This design was run with modified .lib files in place of the original ASAP7 PDK's. Gate delays, capacitances and power were changed (see the excerpt below), so these are not the results of the original ASAP7. The PDK's .lef, .gds and wire RC files are unchanged.

[src/rtl/spi_reg_access_ctrl_if.sv]
// Byte-stream (SPI slave side) and register-file signals of spi_reg_access_ctrl.
// master: the controller; slave: the SPI slave / register file environment.
interface spi_reg_access_ctrl_if #(
    parameter int ADDR_W = 6,
    parameter int DATA_W = 8
);
    logic [7:0]        rx_data;
    logic              rx_valid;
    logic [7:0]        tx_data;
    logic              tx_ready;
    logic [ADDR_W-1:0] reg_addr;
    logic [DATA_W-1:0] reg_wdata;
    logic              reg_we;
    logic [DATA_W-1:0] reg_rdata;

    modport master (
        input  rx_data, rx_valid, reg_rdata,
        output tx_data, tx_ready, reg_addr, reg_wdata, reg_we
    );

    modport slave (
        output rx_data, rx_valid, reg_rdata,
        input  tx_data, tx_ready, reg_addr, reg_wdata, reg_we
    );
endinterface

[src/rtl/spi_reg_access_ctrl.sv]
// SPI byte-stream to register-file access controller with burst, wrap and access protection.
// Optional idle timeout enabled by defining SPI_RAC_TIMEOUT_EN (adds parameter TIMEOUT_CYC).
module spi_reg_access_ctrl #(
    parameter int NREG_WR = 41,
    parameter int NREG_RD = 6,
    parameter int ADDR_W  = 6,
    parameter int DATA_W  = 8
`ifdef SPI_RAC_TIMEOUT_EN
    ,
    parameter int TIMEOUT_CYC = 4096
`endif
) (
    input  logic                  clk,
    input  logic                  rst,
    spi_reg_access_ctrl_if.master bus,
    output logic                  busy,
    output logic                  err,
    input  logic                  err_clr
);

    localparam int unsigned BPW       = DATA_W / 8;
    localparam int unsigned NWR       = NREG_WR;
    localparam int unsigned NREG      = NREG_WR + NREG_RD;
    localparam logic [1:0]  LAST_BYTE = 2'(BPW - 1);

    typedef enum logic [2:0] {IDLE, LEN, WDATA, RFETCH, RDATA} state_t;

    state_t            state_q, state_d;
    logic              write_q, write_d;
    logic [ADDR_W-1:0] addr_q, addr_d;
    logic [8:0]        rem_q, rem_d;
    logic [1:0]        bcnt_q, bcnt_d;
    logic [DATA_W-1:0] wdata_q, wdata_d;
    logic [DATA_W-1:0] shreg_q, shreg_d;
    logic [7:0]        txd_q, txd_d;
    logic              txr_q, txr_d;
    logic              we_q, we_d;
    logic              wpend_q, wpend_d;
    logic              err_q, err_d;
    logic              err_set;
    logic [DATA_W-1:0] shifted;
    logic [ADDR_W-1:0] addr_inc;
    logic [ADDR_W-1:0] wr_addr;
    logic              writable;
    logic              readable;
    logic              last_word_pending;

`ifdef SPI_RAC_TIMEOUT_EN
    localparam int TMO_W = $clog2(TIMEOUT_CYC + 1);
    logic [TMO_W-1:0] tmo_q, tmo_d;
`endif

    always_comb begin
        state_d  = state_q;
        write_d  = write_q;
        addr_d   = addr_q;
        rem_d    = rem_q;
        bcnt_d   = bcnt_q;
        wdata_d  = wdata_q;
        shreg_d  = shreg_q;
        txd_d    = txd_q;
        txr_d    = 1'b0;
        we_d     = 1'b0;
        wpend_d  = 1'b0;
        err_set  = 1'b0;

        shifted  = shreg_q << 8;
        addr_inc = (32'(addr_q) == NREG - 1) ? '0 : addr_q + ADDR_W'(1);
        // A word completing in the strobe cycle of its predecessor lands on the next address
        wr_addr  = wpend_q ? addr_inc : addr_q;
        writable = (32'(wr_addr) < NWR);
        readable = (32'(addr_q) < NREG);
        last_word_pending = wpend_q && (rem_q == 9'd1);

        unique case (state_q)
            IDLE: begin
                if (bus.rx_valid) begin
                    write_d = bus.rx_data[7];
                    addr_d  = bus.rx_data[ADDR_W-1:0];
                    rem_d   = 9'd1;
                    bcnt_d  = '0;
                    if (bus.rx_data[6])      state_d = LEN;
                    else if (bus.rx_data[7]) state_d = WDATA;
                    else                     state_d = RFETCH;
                end
            end
            LEN: begin
                if (bus.rx_valid) begin
                    rem_d   = {1'b0, bus.rx_data} + 9'd1;
                    state_d = write_q ? WDATA : RFETCH;
                end
            end
            WDATA: begin
                if (wpend_q) begin
                    addr_d = addr_inc;
                    rem_d  = rem_q - 9'd1;
                    if (rem_q == 9'd1) state_d = IDLE;
                end
                if (bus.rx_valid && !last_word_pending) begin
                    wdata_d = (wdata_q << 8) | DATA_W'(bus.rx_data);
                    if (bcnt_q == LAST_BYTE) begin
                        bcnt_d  = '0;
                        wpend_d = 1'b1;
                        we_d    = writable;
                        err_set = !writable;
                    end else begin
                        bcnt_d = bcnt_q + 2'd1;
                    end
                end
            end
            RFETCH: begin
                if (readable) begin
                    shreg_d = bus.reg_rdata;
                    txd_d   = bus.reg_rdata[DATA_W-1 -: 8];
                end else begin
                    shreg_d = '0;
                    txd_d   = '0;
                    err_set = 1'b1;
                end
                txr_d   = 1'b1;
                bcnt_d  = '0;
                state_d = RDATA;
            end
            RDATA: begin
                if (bus.rx_valid) begin
                    if (bcnt_q != LAST_BYTE) begin
                        bcnt_d  = bcnt_q + 2'd1;
                        shreg_d = shifted;
                        txd_d   = shifted[DATA_W-1 -: 8];
                        txr_d   = 1'b1;
                    end else if (rem_q != 9'd1) begin
                        rem_d   = rem_q - 9'd1;
                        addr_d  = addr_inc;
                        state_d = RFETCH;
                    end else begin
                        state_d = IDLE;
                    end
                end
            end
            default: state_d = IDLE;
        endcase

`ifdef SPI_RAC_TIMEOUT_EN
        if (state_q == IDLE || bus.rx_valid) tmo_d = '0;
        else                                 tmo_d = tmo_q + TMO_W'(1);
        // Abandon the transaction; a partially assembled or pending word is dropped
        if (state_q != IDLE && tmo_q == TMO_W'(TIMEOUT_CYC)) begin
            state_d = IDLE;
            we_d    = 1'b0;
            wpend_d = 1'b0;
            txr_d   = 1'b0;
            wdata_d = '0;
            bcnt_d  = '0;
            tmo_d   = '0;
            err_set = 1'b1;
        end
`endif

        if (err_set)      err_d = 1'b1;
        else if (err_clr) err_d = 1'b0;
        else              err_d = err_q;
    end

    always_ff @(posedge clk) begin
        if (rst) begin
            state_q <= IDLE;
            write_q <= 1'b0;
            addr_q  <= '0;
            rem_q   <= '0;
            bcnt_q  <= '0;
            wdata_q <= '0;
            shreg_q <= '0;
            txd_q   <= '0;
            txr_q   <= 1'b0;
            we_q    <= 1'b0;
            wpend_q <= 1'b0;
            err_q   <= 1'b0;
`ifdef SPI_RAC_TIMEOUT_EN
            tmo_q   <= '0;
`endif
        end else begin
            state_q <= state_d;
            write_q <= write_d;
            addr_q  <= addr_d;
            rem_q   <= rem_d;
            bcnt_q  <= bcnt_d;
            wdata_q <= wdata_d;
            shreg_q <= shreg_d;
            txd_q   <= txd_d;
            txr_q   <= txr_d;
            we_q    <= we_d;
            wpend_q <= wpend_d;
            err_q   <= err_d;
`ifdef SPI_RAC_TIMEOUT_EN
            tmo_q   <= tmo_d;
`endif
        end
    end

    assign bus.tx_data   = txd_q;
    assign bus.tx_ready  = txr_q;
    assign bus.reg_addr  = addr_q;
    assign bus.reg_wdata = wdata_q;
    assign bus.reg_we    = we_q;
    assign busy          = (state_q != IDLE);
    assign err           = err_q;

endmodule
[src/flat_wrapper.sv]
// flat-port wrapper written by rule: the top's interface ports become plain ports
module spi_reg_access_ctrl_flat 
#(
    parameter int NREG_WR = 41,
    parameter int NREG_RD = 6,
    parameter int ADDR_W  = 6,
    parameter int DATA_W  = 8

)
  (clk, rst, busy, err, err_clr, bus_rx_data, bus_rx_valid, bus_reg_rdata, bus_tx_data, bus_tx_ready, bus_reg_addr, bus_reg_wdata, bus_reg_we);
  spi_reg_access_ctrl_if #(.ADDR_W(ADDR_W), .DATA_W(DATA_W)) bus_i ();
  input  logic clk;
  input  logic rst;
  output logic busy;
  output logic err;
  input  logic err_clr;
  input wire logic [$bits(bus_i.rx_data)-1:0] bus_rx_data;
  input wire logic [$bits(bus_i.rx_valid)-1:0] bus_rx_valid;
  input wire logic [$bits(bus_i.reg_rdata)-1:0] bus_reg_rdata;
  output wire logic [$bits(bus_i.tx_data)-1:0] bus_tx_data;
  output wire logic [$bits(bus_i.tx_ready)-1:0] bus_tx_ready;
  output wire logic [$bits(bus_i.reg_addr)-1:0] bus_reg_addr;
  output wire logic [$bits(bus_i.reg_wdata)-1:0] bus_reg_wdata;
  output wire logic [$bits(bus_i.reg_we)-1:0] bus_reg_we;
  assign bus_i.rx_data = bus_rx_data;
  assign bus_i.rx_valid = bus_rx_valid;
  assign bus_i.reg_rdata = bus_reg_rdata;
  assign bus_tx_data = bus_i.tx_data;
  assign bus_tx_ready = bus_i.tx_ready;
  assign bus_reg_addr = bus_i.reg_addr;
  assign bus_reg_wdata = bus_i.reg_wdata;
  assign bus_reg_we = bus_i.reg_we;
  spi_reg_access_ctrl #(.NREG_WR(NREG_WR), .NREG_RD(NREG_RD), .ADDR_W(ADDR_W), .DATA_W(DATA_W)) u_core (.clk(clk), .rst(rst), .bus(bus_i), .busy(busy), .err(err), .err_clr(err_clr));
endmodule
[config.mk]
export PLATFORM = asap7
export DESIGN_NAME = spi_reg_access_ctrl_flat
export DESIGN_NICKNAME = d
export VERILOG_FILES = /design/src/rtl/spi_reg_access_ctrl_if.sv /design/src/rtl/spi_reg_access_ctrl.sv /design/src/flat_wrapper.sv
export SDC_FILE = /design/constraint.sdc
export NUM_CORES = 1
export LEC_CHECK = 0
export BUFFER_PORTS_ARGS = -buffer_cell BUFx2_ASAP7_75t_R
export CORE_MARGIN = 0.5
export CORE_UTILIZATION = 35
export CORNER = TC
export CTS_CLUSTER_DIAMETER = 50
export DETAILED_ROUTE_END_ITERATION = 8
export PLACE_DENSITY = 0.64
export SLEW_MARGIN = 5
export SYNTH_ARGS = -nofsm -noshare
export SYNTH_HDL_FRONTEND = slang
export SYNTH_SLANG_ARGS = --single-unit
export TC_NLDM_LIB_FILES = /design/modified/asap7sc7p5t_AO_RVT_TT_nldm_211120.lib /design/modified/asap7sc7p5t_INVBUF_RVT_TT_nldm_220122.lib /design/modified/asap7sc7p5t_OA_RVT_TT_nldm_211120.lib /design/modified/asap7sc7p5t_SIMPLE_RVT_TT_nldm_211120.lib /design/modified/asap7sc7p5t_SEQ_RVT_TT_nldm_220123.lib
[constraint.sdc]
# times in ps, capacitances in fF
create_clock -name clk -period 304 [get_ports clk]
set_input_delay 30.4 -clock clk [delete_from_list [all_inputs] [get_ports clk]]
set_output_delay 30.4 -clock clk [all_outputs]
set_load 5 [all_outputs]
[asap7_excerpts/config.mk]
# Some lines of asap7/config.mk
# The design's config.mk overrides what is set with ?=.
export DONT_USE_CELLS          = *x1p*_ASAP7* *xp*_ASAP7*
export DONT_USE_CELLS          += SDF* ICG*
export PLACE_DENSITY ?= 0.60
export MIN_ROUTING_LAYER       ?= M2
export MIN_CLK_ROUTING_LAYER   ?= M4
export MAX_ROUTING_LAYER       ?= M7
[asap7_excerpts/tech.lef]
# Some lines of asap7/lef/asap7_tech_1x_201209.lef
LAYER M2
  TYPE ROUTING ;
  DIRECTION HORIZONTAL ;
  WIDTH 0.018 ;
  PITCH 0.045 0.036 ;
END M2
LAYER M3
  TYPE ROUTING ;
  DIRECTION VERTICAL ;
  PITCH 0.036 ;
  WIDTH 0.018 ;
END M3
LAYER M4
  TYPE ROUTING ;
  DIRECTION HORIZONTAL ;
  PITCH 0.048 ;
  WIDTH 0.024 ;
END M4
LAYER M5
  TYPE ROUTING ;
  DIRECTION VERTICAL ;
  PITCH 0.048 ;
  WIDTH 0.024 ;
END M5
LAYER M6
  TYPE ROUTING ;
  DIRECTION HORIZONTAL ;
  PITCH 0.064 ;
  WIDTH 0.032 ;
END M6
LAYER M7
  TYPE ROUTING ;
  DIRECTION VERTICAL ;
  PITCH 0.064 ;
  WIDTH 0.032 ;
  TYPE ROUTING ;
  DIRECTION VERTICAL ;
END M7
# Some lines of asap7/lef/asap7sc7p5t_28_R_1x_220121a.lef
SITE asap7sc7p5t
  CLASS CORE ;
  SIZE 0.054 BY 0.270 ;
END asap7sc7p5t
[asap7_excerpts/setRC.tcl]
# Some lines of asap7/setRC.tcl
# kohm/um and fF/um, for estimates until the routed wires are extracted.
set_layer_rc -layer M2 -resistance 4.62311E-02 -capacitance 1.84542E-01
set_layer_rc -layer M3 -resistance 3.63251E-02 -capacitance 1.53955E-01
set_layer_rc -layer M4 -resistance 2.03083E-02 -capacitance 1.89434E-01
set_layer_rc -layer M5 -resistance 1.93005E-02 -capacitance 1.71593E-01
set_layer_rc -layer M6 -resistance 1.18619E-02 -capacitance 1.76146E-01
set_layer_rc -layer M7 -resistance 1.25311E-02 -capacitance 1.47030E-01
set_wire_rc -signal -resistance 3.23151E-02 -capacitance 1.73323E-01
set_wire_rc -clock -resistance 5.13971E-02 -capacitance 1.44549E-01
[asap7_excerpts/modified/cells.lib]
/* modified .lib (not the original values) */
/* Excerpt of the modified library that the flow read. It holds, for a selection of cell families,
   the type with the most total area after synthesis of the first run. It also covers part of the
   worst setup path after synthesis of the first run. Some of that path's arcs have their delay
   table, with only the index points near the path's slews and loads. Of an arc's conditions, only
   those that set its delay on the path are kept. Further tables are examples, with their first few
   index points only. All files have the units and conditions of the first. Everything else is left
   out. */
/* /design/modified/asap7sc7p5t_AO_RVT_TT_nldm_211120.lib (modified) */
library (asap7sc7p5t_AO_RVT_TT_nldm_211120) {
  delay_model : table_lookup;
  capacitive_load_unit (1,ff);
  leakage_power_unit : "1pW";
  time_unit : "1ps";
  voltage_unit : "1V";
  input_threshold_pct_fall : 50;
  input_threshold_pct_rise : 50;
  nom_voltage : 0.7;
  output_threshold_pct_fall : 50;
  output_threshold_pct_rise : 50;
  slew_lower_threshold_pct_fall : 10;
  slew_lower_threshold_pct_rise : 10;
  slew_upper_threshold_pct_fall : 90;
  slew_upper_threshold_pct_rise : 90;
  lu_table_template (delay_template_7x7_x1) {
    variable_1 : input_net_transition;
    variable_2 : total_output_net_capacitance;
  }
  cell (AO21x1_ASAP7_75t_R) {
    area : 0.08748;
    leakage_power () {
      value : 74.0131;
    }
    pin (Y) {
      direction : output;
      function : "(A1 * A2) + (B)";
      max_capacitance : 46.08;
    }
    pin (A1) {
      direction : input;
      capacitance : 0.528224;
      rise_capacitance : 0.528224;
      fall_capacitance : 0.520105;
    }
    pin (A2) {
      direction : input;
      capacitance : 0.541519;
      rise_capacitance : 0.541519;
      fall_capacitance : 0.541129;
    }
    pin (B) {
      direction : input;
      capacitance : 0.5422;
      rise_capacitance : 0.536284;
      fall_capacitance : 0.5422;
    }
  }
  cell (AOI221x1_ASAP7_75t_R) {
    area : 0.20412;
    pin (Y) {
      direction : output;
      function : "(!A1 * !B1 * !C) + (!A1 * !B2 * !C) + (!A2 * !B1 * !C) + (!A2 * !B2 * !C)";
      max_capacitance : 46.08;
      timing () {
        related_pin : "A2";
        timing_sense : negative_unate;
        timing_type : combinational;
        when : "(A1 * !B1 * !B2 * !C)";
        cell_fall (delay_template_7x7_x1) {
          index_1 ("10, 20, 40");
          index_2 ("2.88, 5.76");
          values ( \
            "28.9493, 45.1864", \
            "31.2117, 47.5913", \
            "36.0123, 52.2904" \
          );
        }
      }
    }
    pin (A1) {
      direction : input;
      capacitance : 0.838163;
      rise_capacitance : 0.822291;
      fall_capacitance : 0.838163;
    }
    pin (A2) {
      direction : input;
      capacitance : 0.793689;
      rise_capacitance : 0.785448;
      fall_capacitance : 0.793689;
    }
    pin (B1) {
      direction : input;
      capacitance : 0.837862;
      rise_capacitance : 0.826042;
      fall_capacitance : 0.837862;
    }
    pin (B2) {
      direction : input;
      capacitance : 0.79905;
      rise_capacitance : 0.793155;
      fall_capacitance : 0.79905;
    }
    pin (C) {
      direction : input;
      capacitance : 0.825791;
      rise_capacitance : 0.825791;
      fall_capacitance : 0.825092;
    }
  }
}
/* /design/modified/asap7sc7p5t_INVBUF_RVT_TT_nldm_220122.lib (modified) */
library (asap7sc7p5t_INVBUF_RVT_TT_nldm_211120) {
  lu_table_template (delay_template_7x7_x1) {
    variable_1 : input_net_transition;
    variable_2 : total_output_net_capacitance;
  }
  cell (BUFx2_ASAP7_75t_R) {
    area : 0.0729;
    leakage_power () {
      value : 128.24;
    }
    pin (Y) {
      direction : output;
      function : "A";
      max_capacitance : 92.16;
    }
    pin (A) {
      direction : input;
      capacitance : 0.448794;
      rise_capacitance : 0.448794;
      fall_capacitance : 0.448753;
    }
  }
  cell (BUFx6f_ASAP7_75t_R) {
    area : 0.1458;
    pin (Y) {
      direction : output;
      function : "A";
      max_capacitance : 184.32;
      timing () {
        related_pin : "A";
        timing_sense : positive_unate;
        timing_type : combinational;
        cell_fall (delay_template_7x7_x1) {
          index_1 ("80, 160");
          index_2 ("5.76, 11.52, 23.04");
          values ( \
            "43.068, 47.6574, 55.4946", \
            "56.1115, 61.1295, 69.3217" \
          );
        }
      }
    }
    pin (A) {
      direction : input;
      capacitance : 1.01041;
      rise_capacitance : 1.00942;
      fall_capacitance : 1.01041;
    }
  }
  cell (INVx1_ASAP7_75t_R) {
    area : 0.04374;
    leakage_power () {
      value : 47.5777;
    }
    pin (Y) {
      direction : output;
      function : "!A";
      max_capacitance : 46.08;
      timing () {
        related_pin : "A";
        timing_sense : negative_unate;
        timing_type : combinational;
        cell_rise (delay_template_7x7_x1) {
          index_1 ("5, 10");
          index_2 ("0.72, 1.44, 2.88");
          values ( \
            "5.94015, 8.46348, 13.3949", \
            "7.48145, 9.98967, 14.8891" \
          );
        }
      }
    }
    pin (A) {
      direction : input;
      capacitance : 0.725316;
      rise_capacitance : 0.725316;
      fall_capacitance : 0.724987;
    }
  }
}
/* /design/modified/asap7sc7p5t_OA_RVT_TT_nldm_211120.lib (modified) */
library (asap7sc7p5t_OA_RVT_TT_nldm_211120) {
  lu_table_template (delay_template_7x7_x1) {
    variable_1 : input_net_transition;
    variable_2 : total_output_net_capacitance;
  }
  power_lut_template (power_template_7x7_x1) {
    variable_1 : input_transition_time;
    variable_2 : total_output_net_capacitance;
  }
  cell (OA211x2_ASAP7_75t_R) {
    area : 0.11664;
    leakage_power () {
      value : 91.8987;
    }
    pin (Y) {
      direction : output;
      function : "(A1 * B * C) + (A2 * B * C)";
      max_capacitance : 92.16;
      timing () {
        related_pin : "A1";
        timing_sense : positive_unate;
        timing_type : combinational;
        cell_rise (delay_template_7x7_x1) {
          index_1 ("5, 10");
          index_2 ("1.44, 2.88, 5.76");
          values ( \
            "18.7554, 21.7403, 26.7237", \
            "19.76, 22.7485, 27.7261" \
          );
        }
      }
      internal_power () {
        related_pin : "C";
        when : "(!A1 * A2 * B)";
        rise_power (power_template_7x7_x1) {
          index_1 ("5, 10, 20");
          index_2 ("1.44, 2.88");
          values ( \
            "0.12954, 0.133795", \
            "0.128183, 0.132534", \
            "0.127217, 0.131234" \
          );
        }
      }
    }
    pin (A1) {
      direction : input;
      capacitance : 0.551544;
      rise_capacitance : 0.545929;
      fall_capacitance : 0.551544;
    }
    pin (A2) {
      direction : input;
      capacitance : 0.584106;
      rise_capacitance : 0.583816;
      fall_capacitance : 0.584106;
    }
    pin (B) {
      direction : input;
      capacitance : 0.445008;
      rise_capacitance : 0.445008;
      fall_capacitance : 0.43793;
    }
    pin (C) {
      direction : input;
      capacitance : 0.457033;
      rise_capacitance : 0.457033;
      fall_capacitance : 0.447317;
    }
  }
}
/* /design/modified/asap7sc7p5t_SIMPLE_RVT_TT_nldm_211120.lib (modified) */
library (asap7sc7p5t_SIMPLE_RVT_TT_nldm_211120) {
  lu_table_template (delay_template_7x7_x1) {
    variable_1 : input_net_transition;
    variable_2 : total_output_net_capacitance;
  }
  power_lut_template (power_template_7x7_x1) {
    variable_1 : input_transition_time;
    variable_2 : total_output_net_capacitance;
  }
  cell (AND3x1_ASAP7_75t_R) {
    area : 0.08748;
    leakage_power () {
      value : 71.5396;
    }
    pin (Y) {
      direction : output;
      function : "(A * B * C)";
      max_capacitance : 46.08;
    }
    pin (A) {
      direction : input;
      capacitance : 0.719501;
      rise_capacitance : 0.718704;
      fall_capacitance : 0.719501;
    }
    pin (B) {
      direction : input;
      capacitance : 0.674678;
      rise_capacitance : 0.674678;
      fall_capacitance : 0.660143;
    }
    pin (C) {
      direction : input;
      capacitance : 0.673794;
      rise_capacitance : 0.673794;
      fall_capacitance : 0.657918;
    }
  }
  cell (AND4x1_ASAP7_75t_R) {
    area : 0.10206;
    pin (Y) {
      direction : output;
      function : "(A * B * C * D)";
      max_capacitance : 46.08;
      timing () {
        related_pin : "C";
        timing_sense : positive_unate;
        timing_type : combinational;
        cell_rise (delay_template_7x7_x1) {
          index_1 ("20, 40, 80");
          index_2 ("0.72, 1.44");
          values ( \
            "37.4083, 42.2598", \
            "41.3185, 46.2156", \
            "47.2884, 52.3189" \
          );
        }
      }
    }
    pin (A) {
      direction : input;
      capacitance : 0.725436;
      rise_capacitance : 0.724025;
      fall_capacitance : 0.725436;
    }
    pin (B) {
      direction : input;
      capacitance : 0.674076;
      rise_capacitance : 0.674076;
      fall_capacitance : 0.660226;
    }
    pin (C) {
      direction : input;
      capacitance : 0.670151;
      rise_capacitance : 0.670151;
      fall_capacitance : 0.65403;
    }
    pin (D) {
      direction : input;
      capacitance : 0.69269;
      rise_capacitance : 0.69269;
      fall_capacitance : 0.676858;
    }
  }
  cell (NAND2x1_ASAP7_75t_R) {
    area : 0.08748;
    leakage_power () {
      value : 52.0042;
    }
    pin (Y) {
      direction : output;
      function : "(!A) + (!B)";
      max_capacitance : 46.08;
      timing () {
        related_pin : "A";
        timing_sense : negative_unate;
        timing_type : combinational;
        cell_rise (delay_template_7x7_x1) {
          index_1 ("5, 10, 20");
          index_2 ("0.72, 1.44, 2.88");
          values ( \
            "9.13185, 11.7403, 16.8281", \
            "10.6414, 13.3355, 18.4063", \
            "13.8606, 16.504, 21.6375" \
          );
        }
      }
      internal_power () {
        related_pin : "B";
        rise_power (power_template_7x7_x1) {
          index_1 ("5, 10, 20");
          index_2 ("0.72, 1.44");
          values ( \
            "0.102764, 0.106852", \
            "0.0987215, 0.101924", \
            "0.0947221, 0.0971591" \
          );
        }
      }
    }
    pin (A) {
      direction : input;
      capacitance : 1.02979;
      rise_capacitance : 1.02979;
      fall_capacitance : 0.99213;
    }
    pin (B) {
      direction : input;
      capacitance : 1.02994;
      rise_capacitance : 1.0284;
      fall_capacitance : 1.02994;
    }
  }
  cell (NOR2x1_ASAP7_75t_R) {
    area : 0.08748;
    leakage_power () {
      value : 69.7534;
    }
    pin (Y) {
      direction : output;
      function : "(!A * !B)";
      max_capacitance : 46.08;
      timing () {
        related_pin : "A";
        timing_sense : negative_unate;
        timing_type : combinational;
        cell_rise (delay_template_7x7_x1) {
          index_1 ("5, 10");
          index_2 ("0.72, 1.44, 2.88");
          values ( \
            "7.88173, 10.2644, 14.9582", \
            "9.15863, 11.5601, 16.2783" \
          );
        }
      }
    }
    pin (A) {
      direction : input;
      capacitance : 1.01137;
      rise_capacitance : 0.97338;
      fall_capacitance : 1.01137;
    }
    pin (B) {
      direction : input;
      capacitance : 1.02735;
      rise_capacitance : 1.02735;
      fall_capacitance : 1.02486;
    }
  }
  cell (OR2x2_ASAP7_75t_R) {
    area : 0.08748;
    leakage_power () {
      value : 160.699;
    }
    pin (Y) {
      direction : output;
      function : "(A) + (B)";
      max_capacitance : 92.16;
      timing () {
        related_pin : "A";
        timing_sense : positive_unate;
        timing_type : combinational;
        cell_rise (delay_template_7x7_x1) {
          index_1 ("5, 10");
          index_2 ("1.44, 2.88, 5.76");
          values ( \
            "18.1294, 21.4352, 27.3488", \
            "19.858, 23.1794, 29.0957" \
          );
        }
      }
    }
    pin (A) {
      direction : input;
      capacitance : 0.526986;
      rise_capacitance : 0.515276;
      fall_capacitance : 0.526986;
    }
    pin (B) {
      direction : input;
      capacitance : 0.541595;
      rise_capacitance : 0.541595;
      fall_capacitance : 0.540341;
    }
  }
  cell (XNOR2x2_ASAP7_75t_R) {
    area : 0.16038;
    leakage_power () {
      value : 144.288;
    }
    pin (Y) {
      direction : output;
      function : "(A * B) + (!A * !B)";
      max_capacitance : 92.16;
      timing () {
        related_pin : "A";
        timing_sense : positive_unate;
        timing_type : combinational;
        when : "B";
        cell_rise (delay_template_7x7_x1) {
          index_1 ("5, 10");
          index_2 ("1.44, 2.88, 5.76");
          values ( \
            "17.8753, 20.892, 26.0726", \
            "18.8178, 21.8341, 27.0158" \
          );
        }
      }
    }
    pin (A) {
      direction : input;
      capacitance : 1.23527;
      rise_capacitance : 1.22986;
      fall_capacitance : 1.23527;
    }
    pin (B) {
      direction : input;
      capacitance : 1.19424;
      rise_capacitance : 1.19424;
      fall_capacitance : 1.06143;
    }
  }
}
/* /design/modified/asap7sc7p5t_SEQ_RVT_TT_nldm_220123.lib (modified) */
library (asap7sc7p5t_SEQ_RVT_TT_nldm_220123) {
  lu_table_template (delay_template_7x7) {
    variable_1 : input_net_transition;
    variable_2 : total_output_net_capacitance;
  }
  power_lut_template (passive_power_template_7x1) {
    variable_1 : input_transition_time;
  }
  cell (DFFHQNx1_ASAP7_75t_R) {
    area : 0.2916;
    leakage_power () {
      value : 259.603;
    }
    pin (QN) {
      direction : output;
      function : "IQN";
      max_capacitance : 46.08;
      timing () {
        related_pin : "CLK";
        timing_sense : non_unate;
        timing_type : rising_edge;
        cell_rise (delay_template_7x7) {
          index_1 ("5, 10");
          index_2 ("2.88, 5.76");
          values ( \
            "77.0064, 94.1732", \
            "79.2419, 96.4063" \
          );
        }
      }
    }
    pin (CLK) {
      direction : input;
      capacitance : 0.403526;
      rise_capacitance : 0.403297;
      fall_capacitance : 0.403526;
      internal_power () {
        when : "(!D * !QN)";
        fall_power (passive_power_template_7x1) {
          index_1 ("5, 10, 20");
          values ( \
            "0.573837, 0.570405, 0.564506" \
          );
        }
      }
    }
    pin (D) {
      direction : input;
      capacitance : 0.474999;
      rise_capacitance : 0.474999;
      fall_capacitance : 0.47235;
    }
    ff (IQN,IQNN) {
      clocked_on : "CLK";
      next_state : "!D";
    }
  }
}
(results with the modified .lib)
-- Yosys cells after proc, flatten, opt, wreduce, memory -nomap -nowiden
Index checks and enable logic that the tools add are counted.
W data, S select, Z words.
- output and inout bits: 26
- flip-flop bits (word level): 41
- input port bits: 20
- word-level logic and storage cells: 103
- reduce and logical (&&, ||, !) cells: 22
- mux-type cells: 45
- equality and inequality tests: 16
- add/subtract/negate cells: 4
- bitwise gates (word level): 3
- order comparisons: 2
- operators with widths (kind ; count):
    $mux W9 ; 6
    $mux W6 ; 6
    $pmux W9 S4 ; 1
    $mux W8 ; 3
    $mux W3 ; 7
    $pmux W6 S3 ; 1
    $pmux W8 S2 ; 1
    $pmux W3 S5 ; 1
    $lt A6 B6 Y1 const B ; 2
    $mux W2 ; 6
    $mux W1 ; 10
    $ne A2 B1 Y1 const B ; 5
    $reduce_and A5 Y1 ; 2
    $add A8 B1 Y9 const B ; 1
    $eq A9 B1 Y1 const B ; 1
    $ne A9 B1 Y1 const B ; 1
    $sub A9 B1 Y9 const B ; 1
    $ne A2 B2 Y1 const B ; 4
    $pmux W2 S4 ; 1
    $reduce_bool A4 Y1 ; 2
    $reduce_and A7 Y1 ; 1
    $add A6 B1 Y6 const B ; 1
    $eq A3 B2 Y1 const B ; 2
    $eq A6 B6 Y1 const B ; 1
    16 further kinds ; 25

-- Longest topological paths before layout
Gate-level depths: netlist of the first run.
- depth in word-level cells: 9
- mapped depth: 8
- depth with buffers taken out: 5

-- Worst setup path after synthesis of the first run
Ideal clock, no wire load.
- path kind: register -> register
- from: register u_core.rem_q[2]
- to: register u_core.rem_q[3]
- arrival: 320.4 ps
- stages on the path, launching flop included: 8
- library setup time: 27.9 ps
- slack: -44.3 ps
- period minus slack after synthesis: 348.3 ps
- cells stage by stage: DFFHQNx1 AND4x1 AND4x1 BUFx6f AOI221x1 BUFx6f AO21x1 AOI21x1
- cells in the longest elaborated chain, start to end: 5
- elaborated cells between the ends (all ways): 9
- those cells by class: add/sub (1); eq/ne (2); mux (5); reduce/logical (1)
- RTL lines (element ; line ; RTL):
    from (decl) ; spi_reg_access_ctrl.sv:31 ; logic [8:0] rem_q, rem_d;
    from (signal assigned) ; spi_reg_access_ctrl.sv:185 ; rem_q <= rem_d;
    $sub A9 B1 Y9 ; spi_reg_access_ctrl.sv:96, spi_reg_access_ctrl.sv:132 ;
    $mux W9 ; spi_reg_access_ctrl.sv:131 ; end else if (rem_q != 9'd1) begin
    $mux W9 ; spi_reg_access_ctrl.sv:126 ; if (bcnt_q != LAST_BYTE) begin
    $mux W9 ; spi_reg_access_ctrl.sv:125 ; if (bus.rx_valid) begin
    $pmux W9 S4 ; spi_reg_access_ctrl.sv:75 ; unique case (state_q)
Several ways; a longest one is shown, not always the timed one. The select of a mux whose other input is x is not followed.
A chain may end at the register's enable or synchronous reset.

-- Worst setup path in the final report of the first run
- from: register u_core.rem_q[7]
- to: register u_core.bcnt_q[1]
- cells in the longest elaborated chain, start to end: 6
- RTL lines (element ; line ; RTL):
    $eq A9 B1 Y1 ; spi_reg_access_ctrl.sv:73 ; last_word_pending = wpend_q && (rem_q == 9'd1);
    $logic_and A1 B1 Y1 ; spi_reg_access_ctrl.sv:73 ;
    $logic_not A1 Y1 ; spi_reg_access_ctrl.sv:99 ; if (bus.rx_valid && !last_word_pending) begin
    $logic_and A1 B1 Y1 ; spi_reg_access_ctrl.sv:99 ;
    $ne A2 B1 Y1 (no source line) ; - ;
    $reduce_and A5 Y1 (no source line) ; - ;
    to (signal assigned) ; spi_reg_access_ctrl.sv:186 ; bcnt_q <= bcnt_d;
    to (decl) ; spi_reg_access_ctrl.sv:32 ; logic [1:0] bcnt_q, bcnt_d;
Every way passes these cells.

-- Cells and area after synthesis of the first run, for the excerpt's cell types
- instances and area (cell type ; count ; total area (um2)):
    DFFHQNx1 ; 41 ; 11.956
    NAND2x1 ; 33 ; 2.887
    OA211x2 ; 19 ; 2.216
    BUFx2 ; 28 ; 2.041
    AO21x1 ; 21 ; 1.837
    INVx1 ; 40 ; 1.750
    AND3x1 ; 17 ; 1.487
    XNOR2x2 ; 8 ; 1.283
    NOR2x1 ; 14 ; 1.225
    OR2x2 ; 12 ; 1.050
    BUFx6f ; 6 ; 0.875
    AND4x1 ; 6 ; 0.612
    AOI221x1 ; 1 ; 0.204
    types not in the excerpt (19) ; 95 ; 11.387
    all cells ; 341 ; 40.809

-- Slew, load and delay along the worst setup path after synthesis of the first run
Ideal clock, no wire load.
- path kind: register -> register
- launch clock arrival: 0.0 ps
- arc by arc (cell type ; pins ; transitions ; input slew (ps) ; output load (fF) ; cell delay (ps) ; arrival at the output (ps)):
    DFFHQNx1 ; CLK->QN ; rise->rise ; 0.0 ; 3.99 ; 81.4 ; 81.4
    AND4x1 ; A->Y ; rise->rise ; 59.6 ; 1.24 ; 49.1 ; 130.4
    AND4x1 ; C->Y ; rise->rise ; 23.5 ; 1.01 ; 40.0 ; 170.5
    BUFx6f ; A->Y ; rise->rise ; 21.1 ; 6.95 ; 26.3 ; 196.8
    AOI221x1 ; A2->Y ; rise->fall ; 16.6 ; 5.64 ; 46.1 ; 242.9
    BUFx6f ; A->Y ; fall->fall ; 80.5 ; 5.83 ; 43.2 ; 286.1
    AO21x1 ; A1->Y ; fall->fall ; 16.0 ; 0.91 ; 23.5 ; 309.6
    AOI21x1 ; A2->Y ; fall->rise ; 11.6 ; 0.48 ; 10.8 ; 320.4
- arrival: 320.4 ps
- required time: 276.1 ps
- slack: -44.3 ps

(results with the modified .lib)
==> results.md, run 1 <==
- Status: complete, no violations
- Detailed Route WL: 853 um
- IO Count: 46
- Clk Latency, worst-skew pair: 64 ps
- Tmin final: 295 ps
- Reg2Reg Depth: 6
- Max-Cap Viols: 0
- Crit-path max FO: 17
- Netlist cell types: 32
- Setup TNS: 0 ps
- M2 Routed Length: 352 um
- Reg-to-Reg Start: u_core.rem_q[7]$_SDFFE_PP0P_
- Initial Util: 0.361
- Total number of vias: 3303
- CP Data Required Time: 365 ps
- Post-DP HPWL: 634 um
- Max Clock Skew: 3.61 ps
- Peak supply drop: 3.96 mV
- Post-route setup slack: 9.06 ps
- Global-route wire length before repair: 1.38 mm
- Slew @ Worst Pin: 97.8 ps
- Pwr/cell area: 10500 mW/mm^2
- Total global-route track usage: 0.0757
- Crit share post-route: 0.970
- Placement Cell Area: 46.7 um^2
- Antenna Nets Post-Route: 0
- RSZ-0062 raised after global routing: false
- Die width: 11.8 um
- CTS Buf Count: 5
- Setup-failing EPs final: 0
- Worst-path clk slew: 27 ps
- Highest routed layer: M5
- Pin count of the biggest net entering global routing: 21
- Synth-to-layout area growth: 19.7%
- Post-route cell area: 48.9 um^2
- Routed len/inst: 1.74 um
- Warnings from Yosys: 1
- Clock Tree Buf Depth: 2
- P_leak: 38.1 nW
- Ant diodes: 0
- Sink Count: 41
- CTS HTree Levels: 2
- HP Start: bus_reg_rdata[7]
- Avg Cell Area, Syn: 0.120 um^2
- Die H: 11.8 um
- Die ar.: 139 um^2
- Routability congestion estimate: 0.545
- CTS tree: done
- RR Endpoint: u_core.bcnt_q[1]$_SDFFE_PP0P_
- Flop2flop setup slack: 9 ps
- Clk root buf: BUFx4
- Vias in the first global route: 3035
- Synth Cell Area: 40.8 um^2
- FMAX: 3.39 GHz
- Startpoint types: flop
- Critical path class: reg -> reg
- M4 Routed Length: 64 um
- Max transition margin: 0.694
- Hold WC Path Type: in -> reg
- CP endpoint kind: flop
- Tot Pwr: 515 uW
- Pre-CTS setup slack: 13.4 ps
- Number of cells on the worst hold path: 4
- Seq/Total Area, Yosys: 0.293
- Drt pass-1 iters: 4
- Hold worst-path end: u_core.bus.tx_data[7]$_SDFFE_PP0P_
- Share of layout cells above drive strength 1: 0.441
- Nets: 432
- Input/output buffers: 45
- Syn Nets: 361
- Final hold vios: 0
- Synth Instances: 341
- Signal arrival time at the worst endpoint: 356 ps
- Starting DRC count in detailed routing: 88
- Cell Rows: 39
- Fin. max-slew vios: 0
- M3 wire len: 421 um
- Synth Register Bits: 41
- Grt total ovfl: 0
- Vias per cell: 6.73
- Drt drc: 0
- Core area: 113 um^2
## cells in the mapped netlist, drive strengths merged
cell    count  area share
AND2       12       0.026
AND3       18       0.039
AND4        6       0.015
AND5        3      0.0086
AO21       21       0.045
AO221       8       0.029
AO32       13       0.037
AO33        1      0.0036
AOI21      14       0.040
AOI211      2      0.0086
AOI22       1      0.0036
AOI221      1      0.0050
BUF        35       0.074
DFFHQN     41        0.29
INV        40       0.043
NAND2      33       0.071
NAND3       1      0.0039
NOR2       14       0.030
NOR3        1      0.0039
OA21       10       0.025
OA211      19       0.054
OA31        4       0.021
OAI21       7       0.020
OR2        12       0.026
OR3         6       0.013
OR4         4       0.010
OR5         2      0.0057
XNOR2       8       0.031
XOR2        4       0.016
## flip-flops by register name (all words and copies together) (netlist names)
name / flops
u_core.bus.reg_wdata: 8
u_core.bus.tx_data: 8
u_core.rem_q: 9
u_core.wpend_q: 1
u_core.state_q: 3
u_core.bus.reg_addr: 6
u_core.bus.reg_we: 1
u_core.bcnt_q: 2
u_core.bus.tx_ready: 1
u_core.err: 1
u_core.write_q: 1
## critical path, cell delays in order (launching register included)
cell and delay, ps:
DFFHQNx1 76, AND3x2 48, AND5x1 59, OR3x1 33, BUFx6f 37, NAND2x1 10, AO32x1 28
## where the power goes
| group | internal, mW | switching [mW] |
|---|---|---|
| Combinational | 0.0943 | 0.135 |
| Clock | 0.0354 | 0.0506 |
| Sequential | 0.185 | 0.0142 |
| Total | 0.315 | 0.200 |
## kinds of logic after synthesis
kind of cell | synth area share
AO/OA/AOI/OAI | 0.292
flip-flops | 0.293
AND/OR/NAND/NOR | 0.251
buffers and inverters | 0.116
XOR/XNOR | 0.0472
## routing by layer
metal / vias up / track usage
M1: 1324 / -
M2: 1790 / 0.181
M3: 158 / 0.156
M4: 31 / 0.0151
M5: 0 / 0.0150
M6: 0 / 0
M7: - / 0
## cell type report
type	instances	area, um^2
timing repair buffer	99	7.95
inverter	40	1.75
tap	78	2.27
clock buffer	6	0.627
clock inverter	2	0.146
sequential	41	12.0
fill	590	64.3
multi-input combinational	225	24.1
## what timing repair did
action,in CTS,in global routing
hold buffers,16,0
endpoints found under the hold margin,17,0
gates resized for setup,1,3
endpoints found under the setup margin,1,4
setup buffers,2,0
## worst max path at each step
stage	start	endpoint	slack, ps	depth (start not counted)
floorplan	u_core.rem_q[2]$_SDFFE_PP0P_	u_core.rem_q[3]$_SDFFE_PP0P_	-41	7
global placement	u_core.state_q[1]$_SDFFE_PP0P_	u_core.bus.tx_data[4]$_SDFFE_PP0P_	14	6
detailed placement	u_core.rem_q[7]$_SDFFE_PP0P_	u_core.bus.reg_addr[1]$_SDFFE_PP0P_	13	6
CTS	u_core.state_q[0]$_SDFFE_PP0P_	busy	8	4
global route	u_core.bus.reg_addr[1]$_SDFFE_PP0P_	bus_reg_addr[1]	0.5	3
finish	u_core.rem_q[7]$_SDFFE_PP0P_	u_core.bcnt_q[1]$_SDFFE_PP0P_	9	6
## cell usage in the layout, fill, tap and decap left out, drive strengths merged
| cell type | Yosys | layout |
|---|---|---|
| AND2 | 12 | 12 |
| AND3 | 18 | 18 |
| AND4 | 6 | 6 |
| AND5 | 3 | 3 |
| AO21 | 21 | 21 |
| AO221 | 8 | 8 |
| AO32 | 13 | 13 |
| AO33 | 1 | 1 |
| AOI21 | 14 | 14 |
| AOI211 | 2 | 2 |
| AOI22 | 1 | 1 |
| AOI221 | 1 | 1 |
| BUF | 35 | 105 |
| DFFHQN | 41 | 41 |
| INV | 40 | 42 |
| NAND2 | 33 | 33 |
| NAND3 | 1 | 1 |
| NOR2 | 14 | 14 |
| NOR3 | 1 | 1 |
| OA21 | 10 | 10 |
| OA211 | 19 | 19 |
| OA31 | 4 | 4 |
| OAI21 | 7 | 7 |
| OR2 | 12 | 12 |
| OR3 | 6 | 6 |
| OR4 | 4 | 4 |
| OR5 | 2 | 2 |
| XNOR2 | 8 | 8 |
| XOR2 | 4 | 4 |
## metrics by stage
stage | std cells | hold WS (ps) | util
final | 491 | 3.16 | 0.432
after global routing | 491 | 1.25 | 0.432
after CTS | 491 | 2.32 | 0.431
after detailed placement | 465 | 55.9 | 0.413
after global placement | 465 | 55.9 | 0.413
after floorplan | 341 | 35.1 | -
(Power assumes the default switching activity.)
==> run 2: changes to the inputs <==
--- a/config.mk
+++ b/config.mk
@@ -7,11 +7,11 @@
 export LEC_CHECK = 0
 export BUFFER_PORTS_ARGS = -buffer_cell BUFx2_ASAP7_75t_R
 export CORE_MARGIN = 0.5
-export CORE_UTILIZATION = 35
+export CORE_UTILIZATION = 30
 export CORNER = TC
 export CTS_CLUSTER_DIAMETER = 50
 export DETAILED_ROUTE_END_ITERATION = 8
-export PLACE_DENSITY = 0.64
+export PLACE_DENSITY = 0.58
 export SLEW_MARGIN = 5
 export SYNTH_ARGS = -nofsm -noshare
 export SYNTH_HDL_FRONTEND = slang
(results with the modified .lib)
==> run 2 against run 1 <==
Combinational power barely moved; design area is 1.7% higher; critical path depth is the same; global-route usage down 0.75 points; register-to-register slack is essentially flat; via count is 0.36% lower; count of clock-buffer cells in the layout unchanged; cell count is 2.4% higher; largest power group unchanged; highest routed layer unchanged.
==> results.md, run 2 (synthesis results as in run 1) <==
- Signal arrival time at the worst endpoint: 359 ps
- Grt total ovfl: 0
- Die width: 12.7 um
- Setup-failing EPs final: 0
- Crit-path cells: AND4x1, AND4x1, BUFx3, AO21x1, NAND2x1, OA211x2
- Pin count of the biggest net entering global routing: 21
- Status: complete, no violations
- Starting DRC count in detailed routing: 77
- Top delay family on crit path: simple AND/OR/NAND/NOR gates
- Max Clock Skew: 3.58 ps
- Routability congestion estimate: 0.526
- Clock Tree Buf Depth: 2
- CTS HTree Levels: 2
- P_leak: 39.0 nW
- CTS Buf Count: 5
- Global-route wire length before repair: 1.44 mm
- Clk root buf: BUFx4
- M3 wire len: 452 um
- Max transition margin: 0.691
- Clk Latency, worst-skew pair: 64 ps
- CP max-delay cell: DFFHQNx1
- Total global-route track usage: 0.0681
- Most frequent cells in the layout: BUFx2, DFFHQNx1, INVx1
- Startpoint types: flop
- Share of layout cells above drive strength 1: 0.439
- Crit share post-route: 0.969
- CP endpoint kind: flop
- Crit-path max FO: 8
- Sw Ratio: 0.375
- Hold WC Path Type: in -> reg
- Cell Rows: 43
- Detailed Route WL: 891 um
- Vias per cell: 6.54
- Ant diodes: 0
- Pwr/cell area: 10900 mW/mm^2
- Synth-to-layout area growth: 21.8%
- M2 Routed Length: 360 um
- IO Count: 46
- Worst-path clk slew: 28 ps
- Final core utilization: 0.369
- Biggest register: u_core.rem_q
- Input/output buffers: 45
- Critical path class: reg -> reg
- Antenna Nets Post-Route: 0
- Fin. max-slew vios: 0
- Setup TNS: 0 ps
- Max reg flops: 9
- Drt drc: 0
- Reg power frac: 0.366
- Max-Cap Viols: 0
- Peak supply drop: 2.76 mV
- Number of buffers and inverters on the critical path: 1
- Initial Util: 0.303
- RSZ-0062 raised after global routing: false
- CP Data Required Time: 368 ps
- Slew @ Worst Pin: 98.9 ps
- Comb pwr share: 0.426
- Die H: 12.7 um
- Most common cell after layout, fill and taps aside: BUFx2
- Final hold vios: 0
- FMAX: 3.39 GHz
- Tmin final: 295 ps
- Critical Path Most Common Cell: AND4x1
- Post-DP HPWL: 664 um
- CTS tree: done
- Vias in the first global route: 3116
- Core area: 135 um^2
- Clock Power Share: 0.209
- Largest stage delay, worst path: 80 ps
- M4 Routed Length: 53 um
- Internal: 340 uW
- Die ar.: 160 um^2
- P_sw: 204 uW
- Sink Count: 41
- Drt pass-1 iters: 4
- Total number of vias: 3291
- Routed len/inst: 1.77 um
- Nets: 436
==> run 2: changes by cell type in the layout (fill, tap and decap cells not counted), sizes merged <==
cell  before  now
BUF      105  109
==> run 2: layer usage <==
| metal | vias to the layer above | global-route usage | share of wire |
|---|---|---|---|
| M7 | - | 0 | 0 |
| M1 | 1332 | - | - |
| M2 | 1771 | 0.151 | 0.40 |
| M4 | 37 | 0.0166 | 0.059 |
| M6 | 0 | 0 | 0 |
| M5 | 0 | 0.0189 | 0.029 |
| M3 | 151 | 0.143 | 0.51 |
==> run 2: timing repair <==
item / 4_1_cts / 5_1_grt
setup endpoints to repair: 1 / 1
setup buffers: 2 / 0
resized for setup: 0 / 1
hold buffers: 16 / 1
hold endpoints to repair: 17 / 1
==> run 2: worst paths after layout <==
kind / from / to / cells after the start / slack, ps
max: u_core.rem_q[4]$_SDFFE_PP0P_ / u_core.bus.reg_addr[0]$_SDFFE_PP0P_ / 6 / 9
min: bus_reg_rdata[3] / u_core.bus.tx_data[3]$_SDFFE_PP0P_ / 4 / 2
max reg2reg: u_core.rem_q[4]$_SDFFE_PP0P_ / u_core.bus.reg_addr[0]$_SDFFE_PP0P_ / 6 / 9
min reg2reg: u_core.err$_SDFFE_PP0P_ / u_core.err$_SDFFE_PP0P_ / 2 / 79
==> run 2: metrics by stage <==
step           std cells  hold slack (ps)  total power [mW]  setup WS [ps]  instance area, um^2
2_1_floorplan        341             35.1             0.383          -41.2                 40.9
3_3_place_gp         476             55.8             0.431           17.9                 47.2
3_5_place_dp         476             56.4             0.432           14.1                 47.2
4_1_cts              502            0.152             0.545           7.14                 49.6
5_1_grt              503           0.0399             0.562           3.35                 49.7
6_report             503             1.52             0.544           9.40                 49.7
==> run 2: power groups by stage <==
stage	clock (mW)	combinational (mW)	sequential [mW]
finish	0.113	0.232	0.199
global route	0.119	0.243	0.200
CTS	0.115	0.231	0.199
detailed placement	0	0.225	0.207
global placement	0	0.224	0.207
floorplan	0	0.180	0.203
==> run 2: worst min-delay path, cell delays in order <==
cell and delay, ps:
BUFx2 17, BUFx2 21, NAND2x1 11, AOI21x1 9
==> run 2: layout make-up <==
cell class / instances / area (um^2)
Fill cell: 641 / 85.1
Inverter: 40 / 1.75
Multi-Input combinational cell: 225 / 24.1
Timing Repair Buffer: 103 / 8.28
Clock inverter: 2 / 0.146
Sequential cell: 41 / 12.0
Tap cell: 86 / 2.51
Clock buffer: 6 / 0.948
